Note: the PDK is modified. The flow below ran on ASAP7 with modified .lib files, in which the cells' delays, pin capacitances and power were randomly rescaled. The results are therefore not those of the original ASAP7. The other PDK files (.lef, .gds, wire RC) are unchanged.

===== src/rtl/run_ctrl.sv =====
// rtl/run_ctrl.sv - run/read sequencer handing memory ownership between host and processor
// Reads are throttled so the 2-entry result FIFO can never overflow.
module run_ctrl #(
  parameter int  PE_ELEMENTS = 4,
  parameter int  DMEM_DEPTH  = 1024,
  parameter int  DATA_LEN    = 32,
  parameter int  CNT_W       = 24,
  parameter int  TIMEOUT     = 65536,
  localparam int AW          = $clog2(DMEM_DEPTH / PE_ELEMENTS)
) (
  input  logic                            clk,
  input  logic                            rstn,
  input  logic                            cmd_valid,
  output logic                            cmd_ready,
  input  logic                            cmd_op,
  input  logic [AW:0]                     cmd_len,
  input  logic                            abort,
  output logic                            host_own,
  output logic                            proc_start,
  input  logic                            proc_stop,
  output logic                            res_rd_en,
  output logic [AW-1:0]                   res_rd_addr,
  input  logic [PE_ELEMENTS*DATA_LEN-1:0] res_rd_dout,
  output logic                            out_valid,
  input  logic                            out_ready,
  output logic [PE_ELEMENTS*DATA_LEN-1:0] out_data,
  output logic                            out_last,
  output logic                            busy,
  output logic                            done,
  output logic                            timeout,
  output logic [CNT_W-1:0]                run_cycles
);
  localparam int               DW       = PE_ELEMENTS * DATA_LEN;
  localparam logic [CNT_W-1:0] LIMIT_M1 = CNT_W'(TIMEOUT - 1);

  typedef enum logic [1:0] {IDLE, START, RUN, READ} state_e;

  state_e           state_q;
  logic [CNT_W-1:0] cnt_q;
  logic [CNT_W-1:0] run_cycles_q;
  logic             timeout_q;
  logic             done_q;
  logic [AW:0]      len_q;
  logic [AW:0]      rd_addr_q;
  logic [AW:0]      out_left_q;
  logic             inflight_q;
  logic [DW-1:0]    fifo_q [2];
  logic             wr_ptr_q;
  logic             rd_ptr_q;
  logic [1:0]       count_q;
  logic [1:0]       count_d;
  logic [1:0]       occ_after;
  logic             pop;
  logic             push;
  logic             issue;

  // Occupancy is taken after this cycle's pop so a full-rate stream keeps one read per cycle.
  assign pop       = out_valid & out_ready;
  assign push      = inflight_q;
  assign occ_after = count_q - {1'b0, pop};
  assign issue     = (state_q == READ) && (rd_addr_q != len_q)
                     && ((occ_after + {1'b0, inflight_q}) < 2'd2);
  assign count_d   = count_q + {1'b0, push} - {1'b0, pop};

  assign cmd_ready   = (state_q == IDLE);
  assign host_own    = (state_q == IDLE) || (state_q == READ);
  assign proc_start  = (state_q == START);
  assign busy        = (state_q != IDLE);
  assign res_rd_en   = issue;
  assign res_rd_addr = rd_addr_q[AW-1:0];
  assign out_valid   = (count_q != 2'd0);
  assign out_data    = fifo_q[rd_ptr_q];
  assign out_last    = out_valid && (out_left_q == (AW+1)'(1));
  assign done        = done_q;
  assign timeout     = timeout_q;
  assign run_cycles  = run_cycles_q;

  always_ff @(posedge clk or negedge rstn) begin
    if (!rstn) begin
      state_q      <= IDLE;
      cnt_q        <= '0;
      run_cycles_q <= '0;
      timeout_q    <= 1'b0;
      done_q       <= 1'b0;
      len_q        <= '0;
      rd_addr_q    <= '0;
      out_left_q   <= '0;
      inflight_q   <= 1'b0;
      fifo_q[0]    <= '0;
      fifo_q[1]    <= '0;
      wr_ptr_q     <= 1'b0;
      rd_ptr_q     <= 1'b0;
      count_q      <= 2'd0;
    end else begin
      done_q     <= 1'b0;
      inflight_q <= issue;
      count_q    <= count_d;
      if (issue) rd_addr_q <= rd_addr_q + (AW+1)'(1);
      if (push) begin
        fifo_q[wr_ptr_q] <= res_rd_dout;
        wr_ptr_q         <= ~wr_ptr_q;
      end
      if (pop) begin
        rd_ptr_q   <= ~rd_ptr_q;
        out_left_q <= out_left_q - (AW+1)'(1);
      end

      if (abort) begin
        state_q    <= IDLE;
        inflight_q <= 1'b0;
        count_q    <= 2'd0;
        wr_ptr_q   <= 1'b0;
        rd_ptr_q   <= 1'b0;
        rd_addr_q  <= '0;
      end else begin
        case (state_q)
          IDLE: begin
            if (cmd_valid) begin
              if (!cmd_op) begin
                state_q   <= START;
                cnt_q     <= '0;
                timeout_q <= 1'b0;
              end else if (cmd_len != '0) begin
                state_q    <= READ;
                len_q      <= cmd_len;
                out_left_q <= cmd_len;
                rd_addr_q  <= '0;
                timeout_q  <= 1'b0;
              end else begin
                done_q <= 1'b1;
              end
            end
          end
          START: state_q <= RUN;
          RUN: begin
            cnt_q <= cnt_q + CNT_W'(1);
            if (proc_stop) begin
              state_q      <= IDLE;
              done_q       <= 1'b1;
              run_cycles_q <= cnt_q + CNT_W'(1);
            end else if (cnt_q == LIMIT_M1) begin
              state_q      <= IDLE;
              timeout_q    <= 1'b1;
              run_cycles_q <= cnt_q + CNT_W'(1);
            end
          end
          READ: begin
            if (pop && out_last) begin
              state_q   <= IDLE;
              done_q    <= 1'b1;
              rd_addr_q <= '0;
            end
          end
          default: state_q <= IDLE;
        endcase
      end
    end
  end

endmodule


===== config.mk =====
export PLATFORM = asap7
export DESIGN_NAME = run_ctrl
export DESIGN_NICKNAME = d
export VERILOG_FILES = /design/src/rtl/run_ctrl.sv
export SDC_FILE = /design/constraint.sdc
export NUM_CORES = 1
export LEC_CHECK = 0
export BUFFER_PORTS_ARGS = -buffer_cell BUFx4_ASAP7_75t_R
export CAP_MARGIN = 20
export CORE_MARGIN = 2.5
export CORE_UTILIZATION = 45
export CORNER = TC
export DETAILED_ROUTE_END_ITERATION = 8
export PLACE_DENSITY = 0.66
export SYNTH_ARGS = -nofsm -noshare
export SYNTH_HDL_FRONTEND = slang
export SYNTH_SLANG_ARGS = --single-unit
export TC_NLDM_LIB_FILES = /design/modified/asap7sc7p5t_AO_RVT_TT_nldm_211120.lib /design/modified/asap7sc7p5t_INVBUF_RVT_TT_nldm_220122.lib /design/modified/asap7sc7p5t_OA_RVT_TT_nldm_211120.lib /design/modified/asap7sc7p5t_SIMPLE_RVT_TT_nldm_211120.lib /design/modified/asap7sc7p5t_SEQ_RVT_TT_nldm_220123.lib

===== constraint.sdc =====
# times in ps, capacitances in fF
create_clock -name clk -period 370 [get_ports clk]
set_clock_uncertainty 5 [all_clocks]
set_input_delay 111 -clock clk [delete_from_list [all_inputs] [get_ports clk]]
set_output_delay 111 -clock clk [all_outputs]
set_load 10 [all_outputs]

===== asap7_excerpts/config.mk =====
# Excerpt of asap7/config.mk
# A value set with ?= is a default, which the design's own settings replace.
export DONT_USE_CELLS          = *x1p*_ASAP7* *xp*_ASAP7*
export DONT_USE_CELLS          += SDF* ICG*
export IO_PLACER_H             ?= M4
export IO_PLACER_V             ?= M5
export PLACE_DENSITY ?= 0.60
export MIN_ROUTING_LAYER       ?= M2
export MIN_CLK_ROUTING_LAYER   ?= M4
export MAX_ROUTING_LAYER       ?= M7

===== asap7_excerpts/tech.lef =====
# Excerpt of asap7/lef/asap7_tech_1x_201209.lef
LAYER M2
  TYPE ROUTING ;
  DIRECTION HORIZONTAL ;
  WIDTH 0.018 ;
  PITCH 0.045 0.036 ;
END M2
LAYER M3
  TYPE ROUTING ;
  DIRECTION VERTICAL ;
  PITCH 0.036 ;
  WIDTH 0.018 ;
END M3
LAYER M4
  TYPE ROUTING ;
  DIRECTION HORIZONTAL ;
  PITCH 0.048 ;
  WIDTH 0.024 ;
END M4
LAYER M5
  TYPE ROUTING ;
  DIRECTION VERTICAL ;
  PITCH 0.048 ;
  WIDTH 0.024 ;
END M5
LAYER M6
  TYPE ROUTING ;
  DIRECTION HORIZONTAL ;
  PITCH 0.064 ;
  WIDTH 0.032 ;
END M6
LAYER M7
  TYPE ROUTING ;
  DIRECTION VERTICAL ;
  PITCH 0.064 ;
  WIDTH 0.032 ;
  TYPE ROUTING ;
  DIRECTION VERTICAL ;
END M7
# Excerpt of asap7/lef/asap7sc7p5t_28_R_1x_220121a.lef
SITE asap7sc7p5t
  CLASS CORE ;
  SIZE 0.054 BY 0.270 ;
END asap7sc7p5t

===== asap7_excerpts/setRC.tcl =====
# Excerpt of asap7/setRC.tcl
# kohm/um and fF/um, for estimates until the routed wires are extracted.
set_layer_rc -layer M2 -resistance 4.62311E-02 -capacitance 1.84542E-01
set_layer_rc -layer M3 -resistance 3.63251E-02 -capacitance 1.53955E-01
set_layer_rc -layer M4 -resistance 2.03083E-02 -capacitance 1.89434E-01
set_layer_rc -layer M5 -resistance 1.93005E-02 -capacitance 1.71593E-01
set_layer_rc -layer M6 -resistance 1.18619E-02 -capacitance 1.76146E-01
set_layer_rc -layer M7 -resistance 1.25311E-02 -capacitance 1.47030E-01
set_wire_rc -signal -resistance 3.23151E-02 -capacitance 1.73323E-01
set_wire_rc -clock -resistance 5.13971E-02 -capacitance 1.44549E-01

===== asap7_excerpts/modified/cells.lib =====
/* modified .lib (not the original values) */
/* An excerpt, not the whole library; the values are the modified ones that the flow read. Cells:
   for some kinds of gate, the type with the most instances after synthesis (run 1). Some cells of
   the worst setup path after synthesis (run 1) are included. Delay tables are given for some arcs
   of that path, cut to the rows and columns near its slews and loads. Of an arc's conditions, only
   those that set its delay on the path are kept. The other tables are samples, cut to their first
   index points. Units and nominal conditions, the same in each file, are given once. Everything
   else is left out. */
/* /design/modified/asap7sc7p5t_AO_RVT_TT_nldm_211120.lib (modified) */
library (asap7sc7p5t_AO_RVT_TT_nldm_211120) {
  delay_model : table_lookup;
  capacitive_load_unit (1,ff);
  leakage_power_unit : "1pW";
  time_unit : "1ps";
  voltage_unit : "1V";
  input_threshold_pct_fall : 50;
  input_threshold_pct_rise : 50;
  nom_voltage : 0.7;
  output_threshold_pct_fall : 50;
  output_threshold_pct_rise : 50;
  slew_lower_threshold_pct_fall : 10;
  slew_lower_threshold_pct_rise : 10;
  slew_upper_threshold_pct_fall : 90;
  slew_upper_threshold_pct_rise : 90;
  lu_table_template (delay_template_7x7_x1) {
    variable_1 : input_net_transition;
    variable_2 : total_output_net_capacitance;
  }
  power_lut_template (power_template_7x7_x1) {
    variable_1 : input_transition_time;
    variable_2 : total_output_net_capacitance;
  }
  cell (AO21x1_ASAP7_75t_R) {
    area : 0.08748;
    leakage_power () {
      value : 154.093;
    }
    pin (Y) {
      direction : output;
      function : "(A1 * A2) + (B)";
      max_capacitance : 46.08;
      internal_power () {
        related_pin : "B";
        when : "(!A1 * !A2)";
        rise_power (power_template_7x7_x1) {
          index_1 ("5, 10, 20");
          index_2 ("0.72, 1.44");
          values ( \
            "0.0768147, 0.0798958", \
            "0.0736531, 0.0765601", \
            "0.0705554, 0.0730054" \
          );
        }
      }
    }
    pin (A1) {
      direction : input;
      capacitance : 0.472621;
      rise_capacitance : 0.472621;
      fall_capacitance : 0.465357;
    }
    pin (A2) {
      direction : input;
      capacitance : 0.484517;
      rise_capacitance : 0.484517;
      fall_capacitance : 0.484168;
    }
    pin (B) {
      direction : input;
      capacitance : 0.485126;
      rise_capacitance : 0.479833;
      fall_capacitance : 0.485126;
    }
  }
  cell (AO221x1_ASAP7_75t_R) {
    area : 0.1458;
    pin (Y) {
      direction : output;
      function : "(A1 * A2) + (B1 * B2) + (C)";
      max_capacitance : 46.08;
      timing () {
        related_pin : "A1";
        timing_sense : positive_unate;
        timing_type : combinational;
        when : "(A2 * !B1 * !B2 * !C)";
        cell_rise (delay_template_7x7_x1) {
          index_1 ("10, 20, 40");
          index_2 ("2.88, 5.76");
          values ( \
            "29.4533, 38.6781", \
            "31.9528, 41.1768", \
            "36.8914, 46.1068" \
          );
        }
      }
    }
    pin (A1) {
      direction : input;
      capacitance : 0.401123;
      rise_capacitance : 0.395183;
      fall_capacitance : 0.401123;
    }
    pin (A2) {
      direction : input;
      capacitance : 0.371965;
      rise_capacitance : 0.370083;
      fall_capacitance : 0.371965;
    }
    pin (B1) {
      direction : input;
      capacitance : 0.440161;
      rise_capacitance : 0.439998;
      fall_capacitance : 0.440161;
    }
    pin (B2) {
      direction : input;
      capacitance : 0.412211;
      rise_capacitance : 0.412211;
      fall_capacitance : 0.407494;
    }
    pin (C) {
      direction : input;
      capacitance : 0.409409;
      rise_capacitance : 0.403964;
      fall_capacitance : 0.409409;
    }
  }
}
/* /design/modified/asap7sc7p5t_INVBUF_RVT_TT_nldm_220122.lib (modified) */
library (asap7sc7p5t_INVBUF_RVT_TT_nldm_211120) {
  lu_table_template (delay_template_7x7_x1) {
    variable_1 : input_net_transition;
    variable_2 : total_output_net_capacitance;
  }
  cell (BUFx2_ASAP7_75t_R) {
    area : 0.0729;
    leakage_power () {
      value : 189.632;
    }
    pin (Y) {
      direction : output;
      function : "A";
      max_capacitance : 92.16;
      timing () {
        related_pin : "A";
        timing_sense : positive_unate;
        timing_type : combinational;
        cell_fall (delay_template_7x7_x1) {
          index_1 ("5, 10");
          index_2 ("2.88, 5.76");
          values ( \
            "18.7204, 23.299", \
            "20.2055, 24.7846" \
          );
        }
      }
    }
    pin (A) {
      direction : input;
      capacitance : 0.45948;
      rise_capacitance : 0.45948;
      fall_capacitance : 0.459438;
    }
  }
  cell (INVx1_ASAP7_75t_R) {
    area : 0.04374;
    leakage_power () {
      value : 34.2764;
    }
    pin (Y) {
      direction : output;
      function : "!A";
      max_capacitance : 46.08;
      timing () {
        related_pin : "A";
        timing_sense : negative_unate;
        timing_type : combinational;
        cell_rise (delay_template_7x7_x1) {
          index_1 ("5, 10, 20");
          index_2 ("0.72, 1.44, 2.88");
          values ( \
            "7.32158, 10.4317, 16.51", \
            "9.22132, 12.3129, 18.3517", \
            "12.2888, 16.1847, 22.4345" \
          );
        }
      }
    }
    pin (A) {
      direction : input;
      capacitance : 0.576533;
      rise_capacitance : 0.576533;
      fall_capacitance : 0.576272;
    }
  }
}
/* /design/modified/asap7sc7p5t_OA_RVT_TT_nldm_211120.lib (modified) */
library (asap7sc7p5t_OA_RVT_TT_nldm_211120) {
  lu_table_template (delay_template_7x7_x1) {
    variable_1 : input_net_transition;
    variable_2 : total_output_net_capacitance;
  }
  cell (OA21x2_ASAP7_75t_R) {
    area : 0.10206;
    leakage_power () {
      value : 204.495;
    }
    pin (Y) {
      direction : output;
      function : "(A1 * B) + (A2 * B)";
      max_capacitance : 92.16;
      timing () {
        related_pin : "A1";
        timing_sense : positive_unate;
        timing_type : combinational;
        cell_rise (delay_template_7x7_x1) {
          index_1 ("5, 10");
          index_2 ("1.44, 2.88");
          values ( \
            "16.4072, 19.2759", \
            "17.5902, 20.457" \
          );
        }
      }
    }
    pin (A1) {
      direction : input;
      capacitance : 0.371638;
      rise_capacitance : 0.366587;
      fall_capacitance : 0.371638;
    }
    pin (A2) {
      direction : input;
      capacitance : 0.391877;
      rise_capacitance : 0.391229;
      fall_capacitance : 0.391877;
    }
    pin (B) {
      direction : input;
      capacitance : 0.383678;
      rise_capacitance : 0.383678;
      fall_capacitance : 0.378624;
    }
  }
}
/* /design/modified/asap7sc7p5t_SIMPLE_RVT_TT_nldm_211120.lib (modified) */
library (asap7sc7p5t_SIMPLE_RVT_TT_nldm_211120) {
  lu_table_template (delay_template_7x7_x1) {
    variable_1 : input_net_transition;
    variable_2 : total_output_net_capacitance;
  }
  power_lut_template (power_template_7x7_x1) {
    variable_1 : input_transition_time;
    variable_2 : total_output_net_capacitance;
  }
  cell (AND2x2_ASAP7_75t_R) {
    area : 0.08748;
    pin (Y) {
      direction : output;
      function : "(A * B)";
      max_capacitance : 92.16;
      timing () {
        related_pin : "A";
        timing_sense : positive_unate;
        timing_type : combinational;
        cell_rise (delay_template_7x7_x1) {
          index_1 ("20, 40");
          index_2 ("1.44, 2.88");
          values ( \
            "23.6393, 27.3124", \
            "27.5488, 31.2833" \
          );
        }
      }
      timing () {
        related_pin : "B";
        timing_sense : positive_unate;
        timing_type : combinational;
        cell_rise (delay_template_7x7_x1) {
          index_1 ("10, 20");
          index_2 ("5.76, 11.52, 23.04");
          values ( \
            "31.5363, 43.5377, 66.8778", \
            "34.6372, 46.6241, 70.0359" \
          );
        }
      }
    }
    pin (A) {
      direction : input;
      capacitance : 0.410827;
      rise_capacitance : 0.410827;
      fall_capacitance : 0.399588;
    }
    pin (B) {
      direction : input;
      capacitance : 0.447374;
      rise_capacitance : 0.447121;
      fall_capacitance : 0.447374;
    }
  }
  cell (AND3x1_ASAP7_75t_R) {
    area : 0.08748;
    leakage_power () {
      value : 115.874;
    }
    pin (Y) {
      direction : output;
      function : "(A * B * C)";
      max_capacitance : 46.08;
    }
    pin (A) {
      direction : input;
      capacitance : 0.501292;
      rise_capacitance : 0.500737;
      fall_capacitance : 0.501292;
    }
    pin (B) {
      direction : input;
      capacitance : 0.470063;
      rise_capacitance : 0.470063;
      fall_capacitance : 0.459936;
    }
    pin (C) {
      direction : input;
      capacitance : 0.469446;
      rise_capacitance : 0.469446;
      fall_capacitance : 0.458385;
    }
  }
  cell (NAND2x1_ASAP7_75t_R) {
    area : 0.08748;
    leakage_power () {
      value : 119.519;
    }
    pin (Y) {
      direction : output;
      function : "(!A) + (!B)";
      max_capacitance : 46.08;
      timing () {
        related_pin : "A";
        timing_sense : negative_unate;
        timing_type : combinational;
        cell_rise (delay_template_7x7_x1) {
          index_1 ("5, 10");
          index_2 ("0.72, 1.44");
          values ( \
            "13.0751, 16.81", \
            "15.2365, 19.094" \
          );
        }
      }
    }
    pin (A) {
      direction : input;
      capacitance : 0.722834;
      rise_capacitance : 0.722834;
      fall_capacitance : 0.696399;
    }
    pin (B) {
      direction : input;
      capacitance : 0.722942;
      rise_capacitance : 0.721855;
      fall_capacitance : 0.722942;
    }
  }
  cell (NOR2x1_ASAP7_75t_R) {
    area : 0.08748;
    leakage_power () {
      value : 106.682;
    }
    pin (Y) {
      direction : output;
      function : "(!A * !B)";
      max_capacitance : 46.08;
      timing () {
        related_pin : "A";
        timing_sense : negative_unate;
        timing_type : combinational;
        cell_rise (delay_template_7x7_x1) {
          index_1 ("5, 10, 20, 40");
          index_2 ("1.44, 2.88, 5.76");
          values ( \
            "11.9957, 17.4812, 28.3717", \
            "13.51, 19.024, 29.9347", \
            "16.1957, 21.7393, 32.6774", \
            "19.994, 26.5304, 37.9315" \
          );
        }
      }
      internal_power () {
        related_pin : "B";
        rise_power (power_template_7x7_x1) {
          index_1 ("5, 10");
          index_2 ("0.72, 1.44");
          values ( \
            "0.161938, 0.165111", \
            "0.156803, 0.161687" \
          );
        }
      }
    }
    pin (A) {
      direction : input;
      capacitance : 0.680925;
      rise_capacitance : 0.655345;
      fall_capacitance : 0.680925;
    }
    pin (B) {
      direction : input;
      capacitance : 0.691682;
      rise_capacitance : 0.691682;
      fall_capacitance : 0.690003;
    }
  }
  cell (OR3x1_ASAP7_75t_R) {
    area : 0.08748;
    leakage_power () {
      value : 77.0535;
    }
    pin (Y) {
      direction : output;
      function : "(A) + (B) + (C)";
      max_capacitance : 46.08;
      timing () {
        related_pin : "A";
        timing_sense : positive_unate;
        timing_type : combinational;
        cell_rise (delay_template_7x7_x1) {
          index_1 ("5, 10, 20");
          index_2 ("0.72, 1.44, 2.88");
          values ( \
            "11.0429, 13.5829, 18.41", \
            "12.4337, 14.969, 19.8036", \
            "14.82, 17.3614, 22.2013" \
          );
        }
      }
    }
    pin (A) {
      direction : input;
      capacitance : 0.408141;
      rise_capacitance : 0.408141;
      fall_capacitance : 0.406694;
    }
    pin (B) {
      direction : input;
      capacitance : 0.381613;
      rise_capacitance : 0.373803;
      fall_capacitance : 0.381613;
    }
    pin (C) {
      direction : input;
      capacitance : 0.38181;
      rise_capacitance : 0.373271;
      fall_capacitance : 0.38181;
    }
  }
  cell (TIEHIx1_ASAP7_75t_R) {
    area : 0.04374;
    leakage_power () {
      value : 1.06974;
    }
    pin (H) {
      direction : output;
      function : "1";
    }
  }
  cell (XNOR2x2_ASAP7_75t_R) {
    area : 0.16038;
    leakage_power () {
      value : 172.672;
    }
    pin (Y) {
      direction : output;
      function : "(A * B) + (!A * !B)";
      max_capacitance : 92.16;
      timing () {
        related_pin : "A";
        timing_sense : positive_unate;
        timing_type : combinational;
        when : "B";
        cell_rise (delay_template_7x7_x1) {
          index_1 ("5, 10, 20");
          index_2 ("1.44, 2.88, 5.76");
          values ( \
            "20.1097, 23.5035, 29.3317", \
            "21.17, 24.5633, 30.3927", \
            "23.2345, 26.6166, 32.4243" \
          );
        }
      }
    }
    pin (A) {
      direction : input;
      capacitance : 0.84621;
      rise_capacitance : 0.842502;
      fall_capacitance : 0.84621;
    }
    pin (B) {
      direction : input;
      capacitance : 0.818103;
      rise_capacitance : 0.818103;
      fall_capacitance : 0.72712;
    }
  }
}
/* /design/modified/asap7sc7p5t_SEQ_RVT_TT_nldm_220123.lib (modified) */
library (asap7sc7p5t_SEQ_RVT_TT_nldm_220123) {
  lu_table_template (delay_template_7x7) {
    variable_1 : input_net_transition;
    variable_2 : total_output_net_capacitance;
  }
  power_lut_template (passive_power_template_7x1) {
    variable_1 : input_transition_time;
  }
  cell (DFFASRHQNx1_ASAP7_75t_R) {
    area : 0.37908;
    leakage_power () {
      value : 317.411;
    }
    pin (QN) {
      direction : output;
      function : "IQN";
      max_capacitance : 46.08;
      timing () {
        related_pin : "CLK";
        timing_sense : non_unate;
        timing_type : rising_edge;
        cell_rise (delay_template_7x7) {
          index_1 ("5, 10");
          index_2 ("0.72, 1.44");
          values ( \
            "41.0288, 45.1781", \
            "42.4086, 46.5565" \
          );
        }
      }
    }
    pin (CLK) {
      direction : input;
      capacitance : 0.430496;
      rise_capacitance : 0.430496;
      fall_capacitance : 0.428819;
      internal_power () {
        when : "(!D * !RESETN * !SETN * !QN)";
        rise_power (passive_power_template_7x1) {
          index_1 ("5, 10, 20");
          values ( \
            "0.168219, 0.166388, 0.163314" \
          );
        }
      }
    }
    pin (D) {
      direction : input;
      capacitance : 0.522361;
      rise_capacitance : 0.522361;
      fall_capacitance : 0.519642;
    }
    pin (RESETN) {
      direction : input;
      capacitance : 0.688005;
      rise_capacitance : 0.688005;
      fall_capacitance : 0.685711;
    }
    pin (SETN) {
      direction : input;
      capacitance : 1.00389;
      rise_capacitance : 1.00183;
      fall_capacitance : 1.00389;
    }
    ff (IQN,IQNN) {
      clear : "!SETN";
      clocked_on : "CLK";
      next_state : "!D";
      preset : "!RESETN";
    }
  }
}

# results with the modified .lib
# Word level (Yosys, flattened, before mapping)

Index checks and enable logic that the tools add are counted.

Register bits after elaboration: 340
Output and inout bits: 169

Add/subtract/negate cells: 7
Magnitude comparators: 4
Equality and inequality tests: 15
Mux-type cells: 51
Bitwise operators: 6
Reductions and logical operators: 19

Operators with widths:

| operator                | count |
|---|---|
| $mux W128               | 4 |
| $bwmux W256             | 1 |
| $demux W128 S1          | 1 |
| $mux W9                 | 12 |
| $mux W24                | 4 |
| $pmux W24 S2            | 1 |
| $add A24 B1 Y24 const B | 1 |
| $eq A24 B16 Y1 const B  | 1 |
| $pmux W9 S2             | 1 |
| $mux W1                 | 16 |
| $mux W2                 | 8 |
| $reduce_bool A2 Y1      | 6 |
| $add A9 B1 Y9 const B   | 1 |
| $eq A9 B1 Y1 const B    | 1 |
| $ne A3 B2 Y1 const B    | 3 |
| $ne A9 B9 Y1            | 1 |
| $reduce_bool A9 Y1      | 1 |
| $sub A9 B1 Y9 const B   | 1 |
| $ne A2 B2 Y1 const B    | 4 |
| $pmux W2 S4             | 1 |
| $reduce_and A4 Y1       | 2 |
| $reduce_and A6 Y1       | 1 |
| $logic_and A1 B1 Y1     | 5 |
| $reduce_and A5 Y1       | 1 |
| 17 further kinds        | 24 |

# Longest topological paths before layout

Gate-level depths: netlist (run 1).

Word-level depth: 12
Depth in mapped cells: 8
Gate-level depth less buffers: 5

# Worst setup path after synthesis (run 1)

OpenSTA, ideal clock, no wires.

Path type: in2out
From: in out_ready
To: out res_rd_en
Data arrival time: 245.7 ps
Required time: 254.0 ps
Slack: 8.3 ps
Stages on the path: 5
Cell sequence: BUFx2 -> NOR2x1 -> AO221x1 -> AND2x2 -> AND2x2

Longest elaborated chain between the ends: 5

RTL lines:

| element             | RTL line | RTL |
|---|---|---|
| start: declaration  | 25       | `input logic out_ready,` |
| $and A1 B1 Y1       | 58       | `assign pop = out_valid & out_ready;` |
| $sub A2 B1 Y2       | 60       | `assign occ_after = count_q - {1'b0, pop};` |
| $add A2 B1 Y2       | 62       | `&& ((occ_after + {1'b0, inflight_q}) < 2'd2);` |
| $lt A2 B2 Y1        | 62       |  |
| $logic_and A1 B1 Y1 | 62       |  |
| end: declaration    | 21       | `output logic res_rd_en,` |

Every way passes these cells.

# Final worst setup path (run 1)

From: reg rd_addr_q[1]
To: out res_rd_en

Longest elaborated chain between the ends: 3

RTL lines:

| element                  | RTL line | RTL |
|---|---|---|
| start: declaration       | 44       | `logic [AW:0] rd_addr_q;` |
| start signal: assignment | 98       | `if (issue) rd_addr_q <= rd_addr_q + (AW+1)'(1);` |
| $ne A9 B9 Y1             | 61       | `assign issue = (state_q == READ) && (rd_addr_q != len_q)` |
| $logic_and A1 B1 Y1      | 61       |  |
| $logic_and A1 B1 Y1      | 62       |  |

Every way passes these cells.

# The excerpt's cells in the synthesized netlist (run 1)

Cells by type:

| cell type        | count | area of all instances (µm²) |
|---|---|---|
| DFFASRHQNx1      | 340   | 128.887 |
| AO21x1           | 309   | 27.031 |
| NOR2x1           | 275   | 24.057 |
| BUFx2            | 267   | 19.464 |
| INVx1            | 193   | 8.442 |
| OA21x2           | 154   | 15.717 |
| NAND2x1          | 146   | 12.772 |
| OR3x1            | 27    | 2.362 |
| AND3x1           | 25    | 2.187 |
| AND2x2           | 19    | 1.662 |
| XNOR2x2          | 16    | 2.566 |
| AO221x1          | 2     | 0.292 |
| TIEHIx1          | 1     | 0.044 |
| other types (23) | 133   | 16.869 |
| all cells        | 1907  | 262.353 |

# Worst setup path after synthesis (run 1), arc by arc

OpenSTA, ideal clock, no wires.

Path type: in2out
Arrival at the input port: 111.0 ps

Arcs:

| cell type | timing arc | edges        | slew at the input (ps) | load capacitance (fF) | cell delay (ps) | output arrival (ps) |
|---|---|---|---|---|---|---|
| BUFx2     | A -> Y     | fall -> fall | 0.0                    | 4.20                  | 19.3            | 130.3 |
| NOR2x1    | A -> Y     | fall -> rise | 16.2                   | 1.61                  | 15.8            | 146.2 |
| AO221x1   | A1 -> Y    | rise -> rise | 23.7                   | 3.11                  | 33.6            | 179.8 |
| AND2x2    | A -> Y     | rise -> rise | 26.0                   | 1.40                  | 24.7            | 204.5 |
| AND2x2    | B -> Y     | rise -> rise | 12.7                   | 10.00                 | 41.2            | 245.7 |

Data arrival time: 245.7 ps
Required time: 254.0 ps
Slack: 8.3 ps

# results with the modified .lib
==> results of run 1 <==
layout make-up:
| cell class | instances | area share |
|---|---|---|
| flip-flops and latches | 340 | 0.397 |
| multi-input cells | 1103 | 0.344 |
| repair buffers | 397 | 0.147 |
| tie cells | 340 | 0.0458 |
| inverters | 193 | 0.0260 |
| clock buffers | 32 | 0.0240 |
| well taps | 176 | 0.0158 |
| clock inverters | 5 | 0.000942 |
flip-flops by register name, indices dropped and copies added (netlist names):
register,flops
inflight_q,1
cnt_q,24
count_q,2
state_q,2
out_left_q,9
run_cycles,24
done,1
wr_ptr_q,1
rd_ptr_q,1
fifo_q,256
timeout,1
rd_addr_q,9
len_q,9
synth_stat cells (2+ instances only):
master	count
OR3x1	27
OA21x2	154
AND3x1	25
AOI211x1	5
OR2x2	9
INVx1	193
NAND2x1	146
NOR2x1	275
NOR3x1	4
AO221x1	2
DFFASRHQNx1	340
BUFx2	267
XNOR2x2	16
XOR2x2	13
AO21x1	309
OA31x2	2
OR4x1	14
OAI21x1	13
AND4x1	20
AND5x1	5
OR5x1	6
AND2x2	19
OAI22x1	5
OA211x2	13
AOI21x1	11
AO31x2	4
routing by layer:
layer	track usage	up-vias	part of all wire
M7	0	-	0
M6	0	0	0
M5	0.0233	4	0.049
M4	0.0380	214	0.12
M3	0.159	1037	0.47
M2	0.184	9782	0.36
M1	-	6622	-
timing repair:
item,CTS,global route
setup buffers,11,27
setup endpoints to repair,126,118
cloned,2,6
resized for setup,142,236
pin swaps,57,52
hold buffers,0,0
path summary, 6_finish.rpt:
path                             endpoint  slack (ps)  cells past startpoint
setup / recovery                res_rd_en          -6                      5
hold / removal                 fifo_q[63]          32                      1
setup reg to reg           run_cycles[21]          80                      7
hold reg to reg             run_cycles[6]          39                      1
max in group asynchronous       cnt_q[11]         196                      2
min in group clk            run_cycles[6]          39                      1
power groups by stage:
stage	Clock [mW]	Sequential [mW]	Combinational, mW
3_3_place_gp	0	1.04	2.30
5_1_grt	0.713	1.10	2.61
6_report	0.669	1.08	2.50
2_1_floorplan	0	1.01	1.97
4_1_cts	0.680	1.06	2.38
3_5_place_dp	0	1.04	2.31
logic make-up after synthesis:
logic type	count (synthesis)
AND/OR/NAND/NOR	552
AO/OA/AOI/OAI	521
buffers and inverters	463
flip-flops	340
XOR/XNOR	30
other	1
metrics by stage:
step / util / std cells / worst slack (ps) / power [mW]
2_1_floorplan: - / 2246 / 8.31 / 2.97
3_3_place_gp: 0.523 / 2505 / 3.66 / 3.33
3_5_place_dp: 0.523 / 2505 / 3.58 / 3.35
4_1_cts: 0.549 / 2555 / -8.48 / 4.12
5_1_grt: 0.568 / 2586 / -13.3 / 4.42
6_report: 0.568 / 2586 / -5.59 / 4.24
worst max-delay path: cells and delay by family (launching register included):
| kind | cells | cell delay [ps] |
|---|---|---|
| AND/OR/NAND/NOR | 3 | 86 |
| flip-flops | 1 | 50 |
| XOR/XNOR | 1 | 26 |
| buffers and inverters | 1 | 19 |
==> impl_metrics.ini, run 1 <==
[placement]
dpl.hpwl_mm = 4.35
placed_area_um2 = 299
port_buffers = 312
place.gp.congestion = 0.542

[status]
violations = setup timing
status = finished, violations left

[logic_synthesis]
syn_inst = 1907
synthAdderAreaFrac = 0
ys_types = 36
synth_compound_area_frac = 0.194
yosysTopAreaCellShare = 0.491
synth_xor_area_frac = 0.0184
netlist_area_um2 = 262
yosys.area_share.simple = 0.189
synthArstFlopShare = 1.00
synth_comb_area_leader = compound AO/OA/AOI/OAI gates
ys_seq_elements = 340
yosys_most_used_dff = DFFASRHQNx1
netlist_top_cells_area = DFFASRHQNx1 (49%), AO21x1 (10%), NOR2x1 (9.2%)
synth_area_leader_cell = DFFASRHQNx1
syn_area_per_cell_um2 = 0.138
ys.warnings.count = 1
ys_seq_area_frac = 0.491

[setup_path]
worst_ep_required_time_ps = 254
critPathMaxFanout = 2
critPathCaptureType = output port
crit_chain = XOR2x2 > OR4x1 > OR3x1 > AND2x2 > BUFx6f
cp.arrival_ps = 260
reg2reg_from = cnt_q[0]
max_stage_delay_ps = 50
start_kind = flop
critPathKind = reg2out
slowest_stage = DFFASRHQNx1
crit_path_start = rd_addr_q[1]

[layout]
area_growth_pct = 23.9
final_nets = 2541
multi_input_area_um2 = 112
antenna_cells = 0
drive_gt1_frac = 0.324
design_area_um2 = 325
layout_common_cells = DFFASRHQNx1 (340), TIEHIx1 (340), AO21x1 (309)
nFillCells = 2888
register_area_um2 = 129

[die]
core.rowCount = 88
fp.dieH_um = 29.1
die_w_um = 29.1
initial_core_util = 0.458
die_area_um2 = 849
core-area_um2 = 572
io_pins = 313

[sta]
setup_viol = 12
slew-limit-headroom = 0.499
drv_slew = 0
timing.fmax_mhz = 2660
rsz0062_at_grt = yes
post-route-min-period_ps = 376
hold_viol_final = 0
tns_ps = -23.7
holdWs_ps = 32.4
finalCritPeriodShare = 1.02
final.setup.worst_slack_ps = -5.59
tightestPinTransition_ps = 160

[drt]
drc_errors = 0
num_vias = 17700
wl_mm = 6.14
drt_iter0_drc = 419
ant_nets = 0
dr_wl_m4_um = 734
vias_per_cell = 6.83
dr.pass1.iters = 4
wl_m2_mm = 2.24
routedWlPerCell_um = 2.37
wl_m3_mm = 2.86

[clock_tree]
root_buffer = BUFx8
cts_sinks = 340
clk_latency_ps = 76
cts.htree.levels = 1
cts_inserted_buffers = 22
cts_tree = done
clk_pin_slew_ps = 14
clockBufferDepth = 3

[pwr]
pwr-share-seq = 0.253
switchingPower_mw = 2.16
power_frac_comb = 0.589
intPower_mw = 2.09
netSwitchingFraction = 0.508
peakVddDrop_uv = 3580
p_per_area_nw_per_um2 = 13100
power_leakage_nw = 326
p_clk_frac = 0.158

[run]
maxCapViolCount = 0

[global_routing]
grt_overflow = 0
grt_pass1_vias = 16300
grtUsageTotal = 0.0824
grt_max_degree = 63
grt_pass1_wl_mm = 9.19

[worst_hold_path]
hold_path.class = in2async
Note: power is estimated with default switching activity, not from simulation.
==> run 2, diff against run 1 <==
--- a/config.mk
+++ b/config.mk
@@ -5,7 +5,7 @@
 export SDC_FILE = /design/constraint.sdc
 export NUM_CORES = 1
 export LEC_CHECK = 0
-export BUFFER_PORTS_ARGS = -buffer_cell BUFx4_ASAP7_75t_R
+export BUFFER_PORTS_ARGS = -buffer_cell BUFx2_ASAP7_75t_R
 export CAP_MARGIN = 20
 export CORE_MARGIN = 2.5
 export CORE_UTILIZATION = 45
# results with the modified .lib
==> run 2 against run 1 <==
Net effect: the flow still finishes with violations (setup timing); register-to-register slack better by 2 ps; global-route usage fell by 0.17 points; cell count fell by 0.70%.
==> impl_metrics.ini, run 2 (synthesis gave the netlist of run 1 again) <==
[status]
status = finished, violations left
violations = setup timing

[layout]
largest-register = fifo_q
layout_common_cells = DFFASRHQNx1 (340), TIEHIx1 (340), AO21x1 (309)
area_growth_pct = 19.4
largest_reg_flops = 256
final_util = 0.547
final_nets = 2521
final_cell_count_no_fill = 2568
drive_gt1_frac = 0.294
nFillCells = 2874
antenna_cells = 0

[drt]
vias_per_cell = 6.87
dr.pass1.iters = 4
drt_iter0_drc = 438
num_vias = 17600
routedWlPerCell_um = 2.35
ant_nets = 0
drc_errors = 0
wl_mm = 6.04

[die]
initial_core_util = 0.458
die_w_um = 29.1
die_area_um2 = 849
fp.dieH_um = 29.1
core.rowCount = 88
core-area_um2 = 572
io_pins = 313

[setup_path]
cpMostUsedCell = BUFx6f
critPathCaptureType = output port
critPathKind = reg2out
slowest_stage = DFFASRHQNx1
crit_end = out_data[70]
cp_num_cells = 6
cp_top_family = buffers and inverters
cp.arrival_ps = 261
start_kind = flop
r2r_end = run_cycles[15]
ff2ff_path_depth = 5
regToRegSetupSlack_ps = 82
crit_path_start = rd_ptr_q
reg2reg_from = cnt_q[4]
worst_ep_required_time_ps = 254
cp.buffers_inverters = 4
max_stage_delay_ps = 55
crit_chain = BUFx6f > BUFx3 > BUFx16f > NAND2x2 > OA21x2 > BUFx6f
critPathMaxFanout = 12

[clock_tree]
clk_latency_ps = 77
clockBufferDepth = 3
cts_tree = done
cts.htree.levels = 1
root_buffer = BUFx8
cts_sinks = 340
cts_inserted_buffers = 22
cts-hold-fix-buffers = 0
clk_pin_slew_ps = 13

[run]
maxCapViolCount = 0

[pwr]
p_per_area_nw_per_um2 = 13200
peakVddDrop_uv = 3910
power_leakage_nw = 295

[sta]
timing.fmax_mhz = 2650
tightestPinTransition_ps = 196
setup_viol = 12
post-route-min-period_ps = 377
rsz0062_at_grt = yes
finalCritPeriodShare = 1.02
hold_viol_final = 0
slew-limit-headroom = 0.386
drv_slew = 0
final.setup.worst_slack_ps = -7.14

[placement]
place.gp.congestion = 0.560
port_buffers = 312
dp_cells = 2502
dpl.hpwl_mm = 4.28

[global_routing]
grt_pass1_vias = 16000
grt_overflow = 0
grt_pass1_wl_mm = 9.00
grt_max_degree = 110
grtUsageTotal = 0.0807

[worst_hold_path]
hold_path.class = in2async
[run 2: what timing repair did]
| item | 4_1_cts | 5_1_grt |
|---|---|---|
| cloned | 1 | 6 |
| setup endpoints to repair | 119 | 127 |
| setup buffers | 12 | 9 |
| resized for setup | 275 | 156 |
| pin swaps | 22 | 29 |
[run 2: how the worst min path moves through the flow]
stage                        startpoint       endpoint  depth (start not counted)
after floorplan           run_cycles[1]  run_cycles[1]                          1
after global placement          timeout        timeout                          1
after detailed placement        timeout        timeout                          1
after CTS                          rstn     fifo_q[40]                          1
after global routing               rstn    fifo_q[172]                          1
final                              rstn     fifo_q[44]                          1
[run 2: worst reg2reg max path, delay by kind of cell, from the launching register on]
kind | cells | stage delay (ps)
xor gates and xnor gates | 1 | 33
DFF | 1 | 61
and+or+nand+nor | 3 | 160
AOI/OAI and AO/OA | 1 | 15
[run 2: stage by stage]
| stage | power [mW] | setup WS, ps | instance area (um^2) | hold slack [ps] | setup TNS [ps] |
|---|---|---|---|---|---|
| after floorplan | 2.97 | 8.31 | 277 | 37.5 | 0 |
| after global placement | 3.20 | 6.21 | 290 | 38.9 | 0 |
| after detailed placement | 3.22 | 5.49 | 290 | 39.5 | 0 |
| after CTS | 4.07 | -8.67 | 306 | 37.5 | -115 |
| after global routing | 4.32 | -16.5 | 313 | 33.1 | -611 |
| final | 4.15 | -7.14 | 313 | 38.4 | -54.7 |
[run 2: per-layer routing]
metal / track usage / vias to the layer above / wire (um)
M2: 0.182 / 9766 / 2190
M3: 0.151 / 1053 / 2730
M1: - / 6584 / -
M5: 0.0268 / 6 / 320
M6: 0 / 2 / 0
M4: 0.0378 / 230 / 791
M7: 0 / - / 0
[run 2: power breakdown]
| part | total, mW | internal [mW] | switching, mW |
|---|---|---|---|
| registers | 1.05 | 0.812 | 0.240 |
| logic | 2.42 | 0.891 | 1.53 |
| clock network | 0.677 | 0.308 | 0.369 |
| total | 4.15 | 2.01 | 2.14 |
[run 2: final cells by class]
type	count	area, um^2	area share
Sequential cell	340	129	0.411
Multi-Input combinational cell	1103	108	0.346
Timing Repair Buffer	377	39.4	0.126
Tie cell	340	14.9	0.0475
Inverter	193	8.46	0.0270
Clock buffer	28	7.44	0.0237
Tap cell	176	5.13	0.0164
Clock inverter	11	0.773	0.00247
==> run 3, diff against run 2 <==
--- a/config.mk
+++ b/config.mk
@@ -12,6 +12,7 @@
 export CORNER = TC
 export DETAILED_ROUTE_END_ITERATION = 8
 export PLACE_DENSITY = 0.66
+export RECOVER_POWER = 25
 export SYNTH_ARGS = -nofsm -noshare
 export SYNTH_HDL_FRONTEND = slang
 export SYNTH_SLANG_ARGS = --single-unit
# results with the modified .lib
==> run 3 against run 2 <==
Net effect: the flow still finishes with violations (setup timing); power about the same; non-clock buffer count unchanged; via count about the same.
==> impl_metrics.ini, run 3 (synthesis gave the netlist of run 1 again) <==
[setup_path]
cp_top_family = buffers and inverters
cp.buffers_inverters = 4
critPathCaptureType = output port
reg2reg_from = cnt_q[4]
max_stage_delay_ps = 55
crit_chain = BUFx6f > BUFx3 > BUFx16f > NAND2x2 > OA21x2 > BUFx6f
slowest_stage = DFFASRHQNx1
cp.arrival_ps = 261
cpMostUsedCell = BUFx6f
start_kind = flop
regToRegSetupSlack_ps = 82
r2r_end = run_cycles[15]
critPathMaxFanout = 12
ff2ff_path_depth = 5
worst_ep_required_time_ps = 254
critPathKind = reg2out

[pwr]
p_per_area_nw_per_um2 = 13300
peakVddDrop_uv = 3910
power_mw = 4.15
power_leakage_nw = 294

[drt]
wl_m2_mm = 2.19
vias_per_cell = 6.87
num_vias = 17600
ant_nets = 0
drc_errors = 0
drt_iter0_drc = 436
dr_wl_m4_um = 793
wl_mm = 6.04
wl_m3_mm = 2.73
dr.pass1.iters = 4
routedWlPerCell_um = 2.35

[worst_hold_path]
whs_path_depth = 1
hold_path.class = reg2reg
worstHoldStart = run_cycles[6]
min_to = run_cycles[6]

[clock_tree]
clk_latency_ps = 77
cts_tree = done
root_buffer = BUFx8
cts_inserted_buffers = 22
clk_pin_slew_ps = 14
cts.htree.levels = 1
cts-hold-fix-buffers = 0
cts_sinks = 340
clockBufferDepth = 3

[die]
initial_core_util = 0.458
core.rowCount = 88
fp.dieH_um = 29.1
core-area_um2 = 572
die_w_um = 29.1
die_area_um2 = 849
io_pins = 313

[placement]
place.gp.congestion = 0.560
place_ws_ps = 5.49
dpl.hpwl_mm = 4.28
port_buffers = 312

[global_routing]
grtUsageTotal = 0.0807
grt_max_degree = 110
grt_pass1_vias = 16000
grt_pass1_wl_mm = 9.00
grt_overflow = 0

[layout]
largest-register = fifo_q
largest_reg_flops = 256
layout_common_cells = DFFASRHQNx1 (340), TIEHIx1 (340), AO21x1 (309)
drive_gt1_frac = 0.294
area_growth_pct = 19.2
final_nets = 2521
antenna_cells = 0

[sta]
final.setup.worst_slack_ps = -7.14
post-route-min-period_ps = 377
rsz0062_at_grt = yes
slew-limit-headroom = 0.350
hold_viol_final = 0
tightestPinTransition_ps = 208
setup_viol = 12
timing.fmax_mhz = 2650
drv_slew = 0
finalCritPeriodShare = 1.02

[run]
maxCapViolCount = 0

[status]
status = finished, violations left
violations = setup timing
[run 3: cell count changes in the layout (fill, tap and decap cells not counted)]
cell,previous run,this run
BUFx6f,103,98
BUFx3,38,36
BUFx8,4,3
BUFx2,184,192
[run 3: worst max-delay path by stage]
stage / depth (start not counted) / startpoint / endpoint
global route: 6 / rd_ptr_q / out_data[61]
CTS: 5 / rd_addr_q[1] / res_rd_en
floorplan: 5 / out_ready / res_rd_en
global placement: 6 / out_ready / res_rd_en
detailed placement: 6 / out_ready / res_rd_en
finish: 6 / rd_ptr_q / out_data[70]
[run 3: cell type report]
type / instances / area (um^2)
clock buffers: 28 / 7.44
inverters: 193 / 8.46
multi-input cells: 1103 / 108
repair buffers: 377 / 38.9
flip-flops and latches: 340 / 129
fillers: 2879 / 259
clock inverters: 11 / 0.773
tie cells: 340 / 14.9
well taps: 176 / 5.13
[run 3: where the power goes]
group          total, mW  internal (mW)  leakage (nW)  switching (mW)
Sequential          1.05          0.812          57.2           0.240
Combinational       2.42          0.890           220            1.53
Clock              0.677          0.308          16.5           0.369
[run 3: timing repair]
item / 4_1_cts / 5_1_grt
endpoints found under the setup margin: 119 / 127
resized for setup: 275 / 156
setup buffers: 12 / 9
cloned: 1 / 6
hold endpoints to repair: 0 / 0
pin swaps: 22 / 29
[run 3: metal layers]
metal,up-vias,global-route usage
M1,6584,-
M2,9762,0.182
M3,1056,0.151
M4,230,0.0378
M5,6,0.0268
M6,2,0
M7,-,0
[run 3: worst reg2reg max path, delay by kind of cell, from the launching register on]
kind | cells | stage delay, ps
simple gates | 3 | 160
flops | 1 | 61
xor+xnor | 1 | 33
compound gates | 1 | 15
[run 3: metrics by stage]
stage	cell area (um^2)	TNS, ps	hold slack [ps]	util	std cells
after global placement	290	0	38.9	0.506	2502
after floorplan	277	0	37.5	-	2246
after CTS	306	-115	37.5	0.535	2554
after global routing	313	-611	39.2	0.547	2568
final	313	-54.7	39.3	0.547	2568
after detailed placement	290	0	39.5	0.506	2502
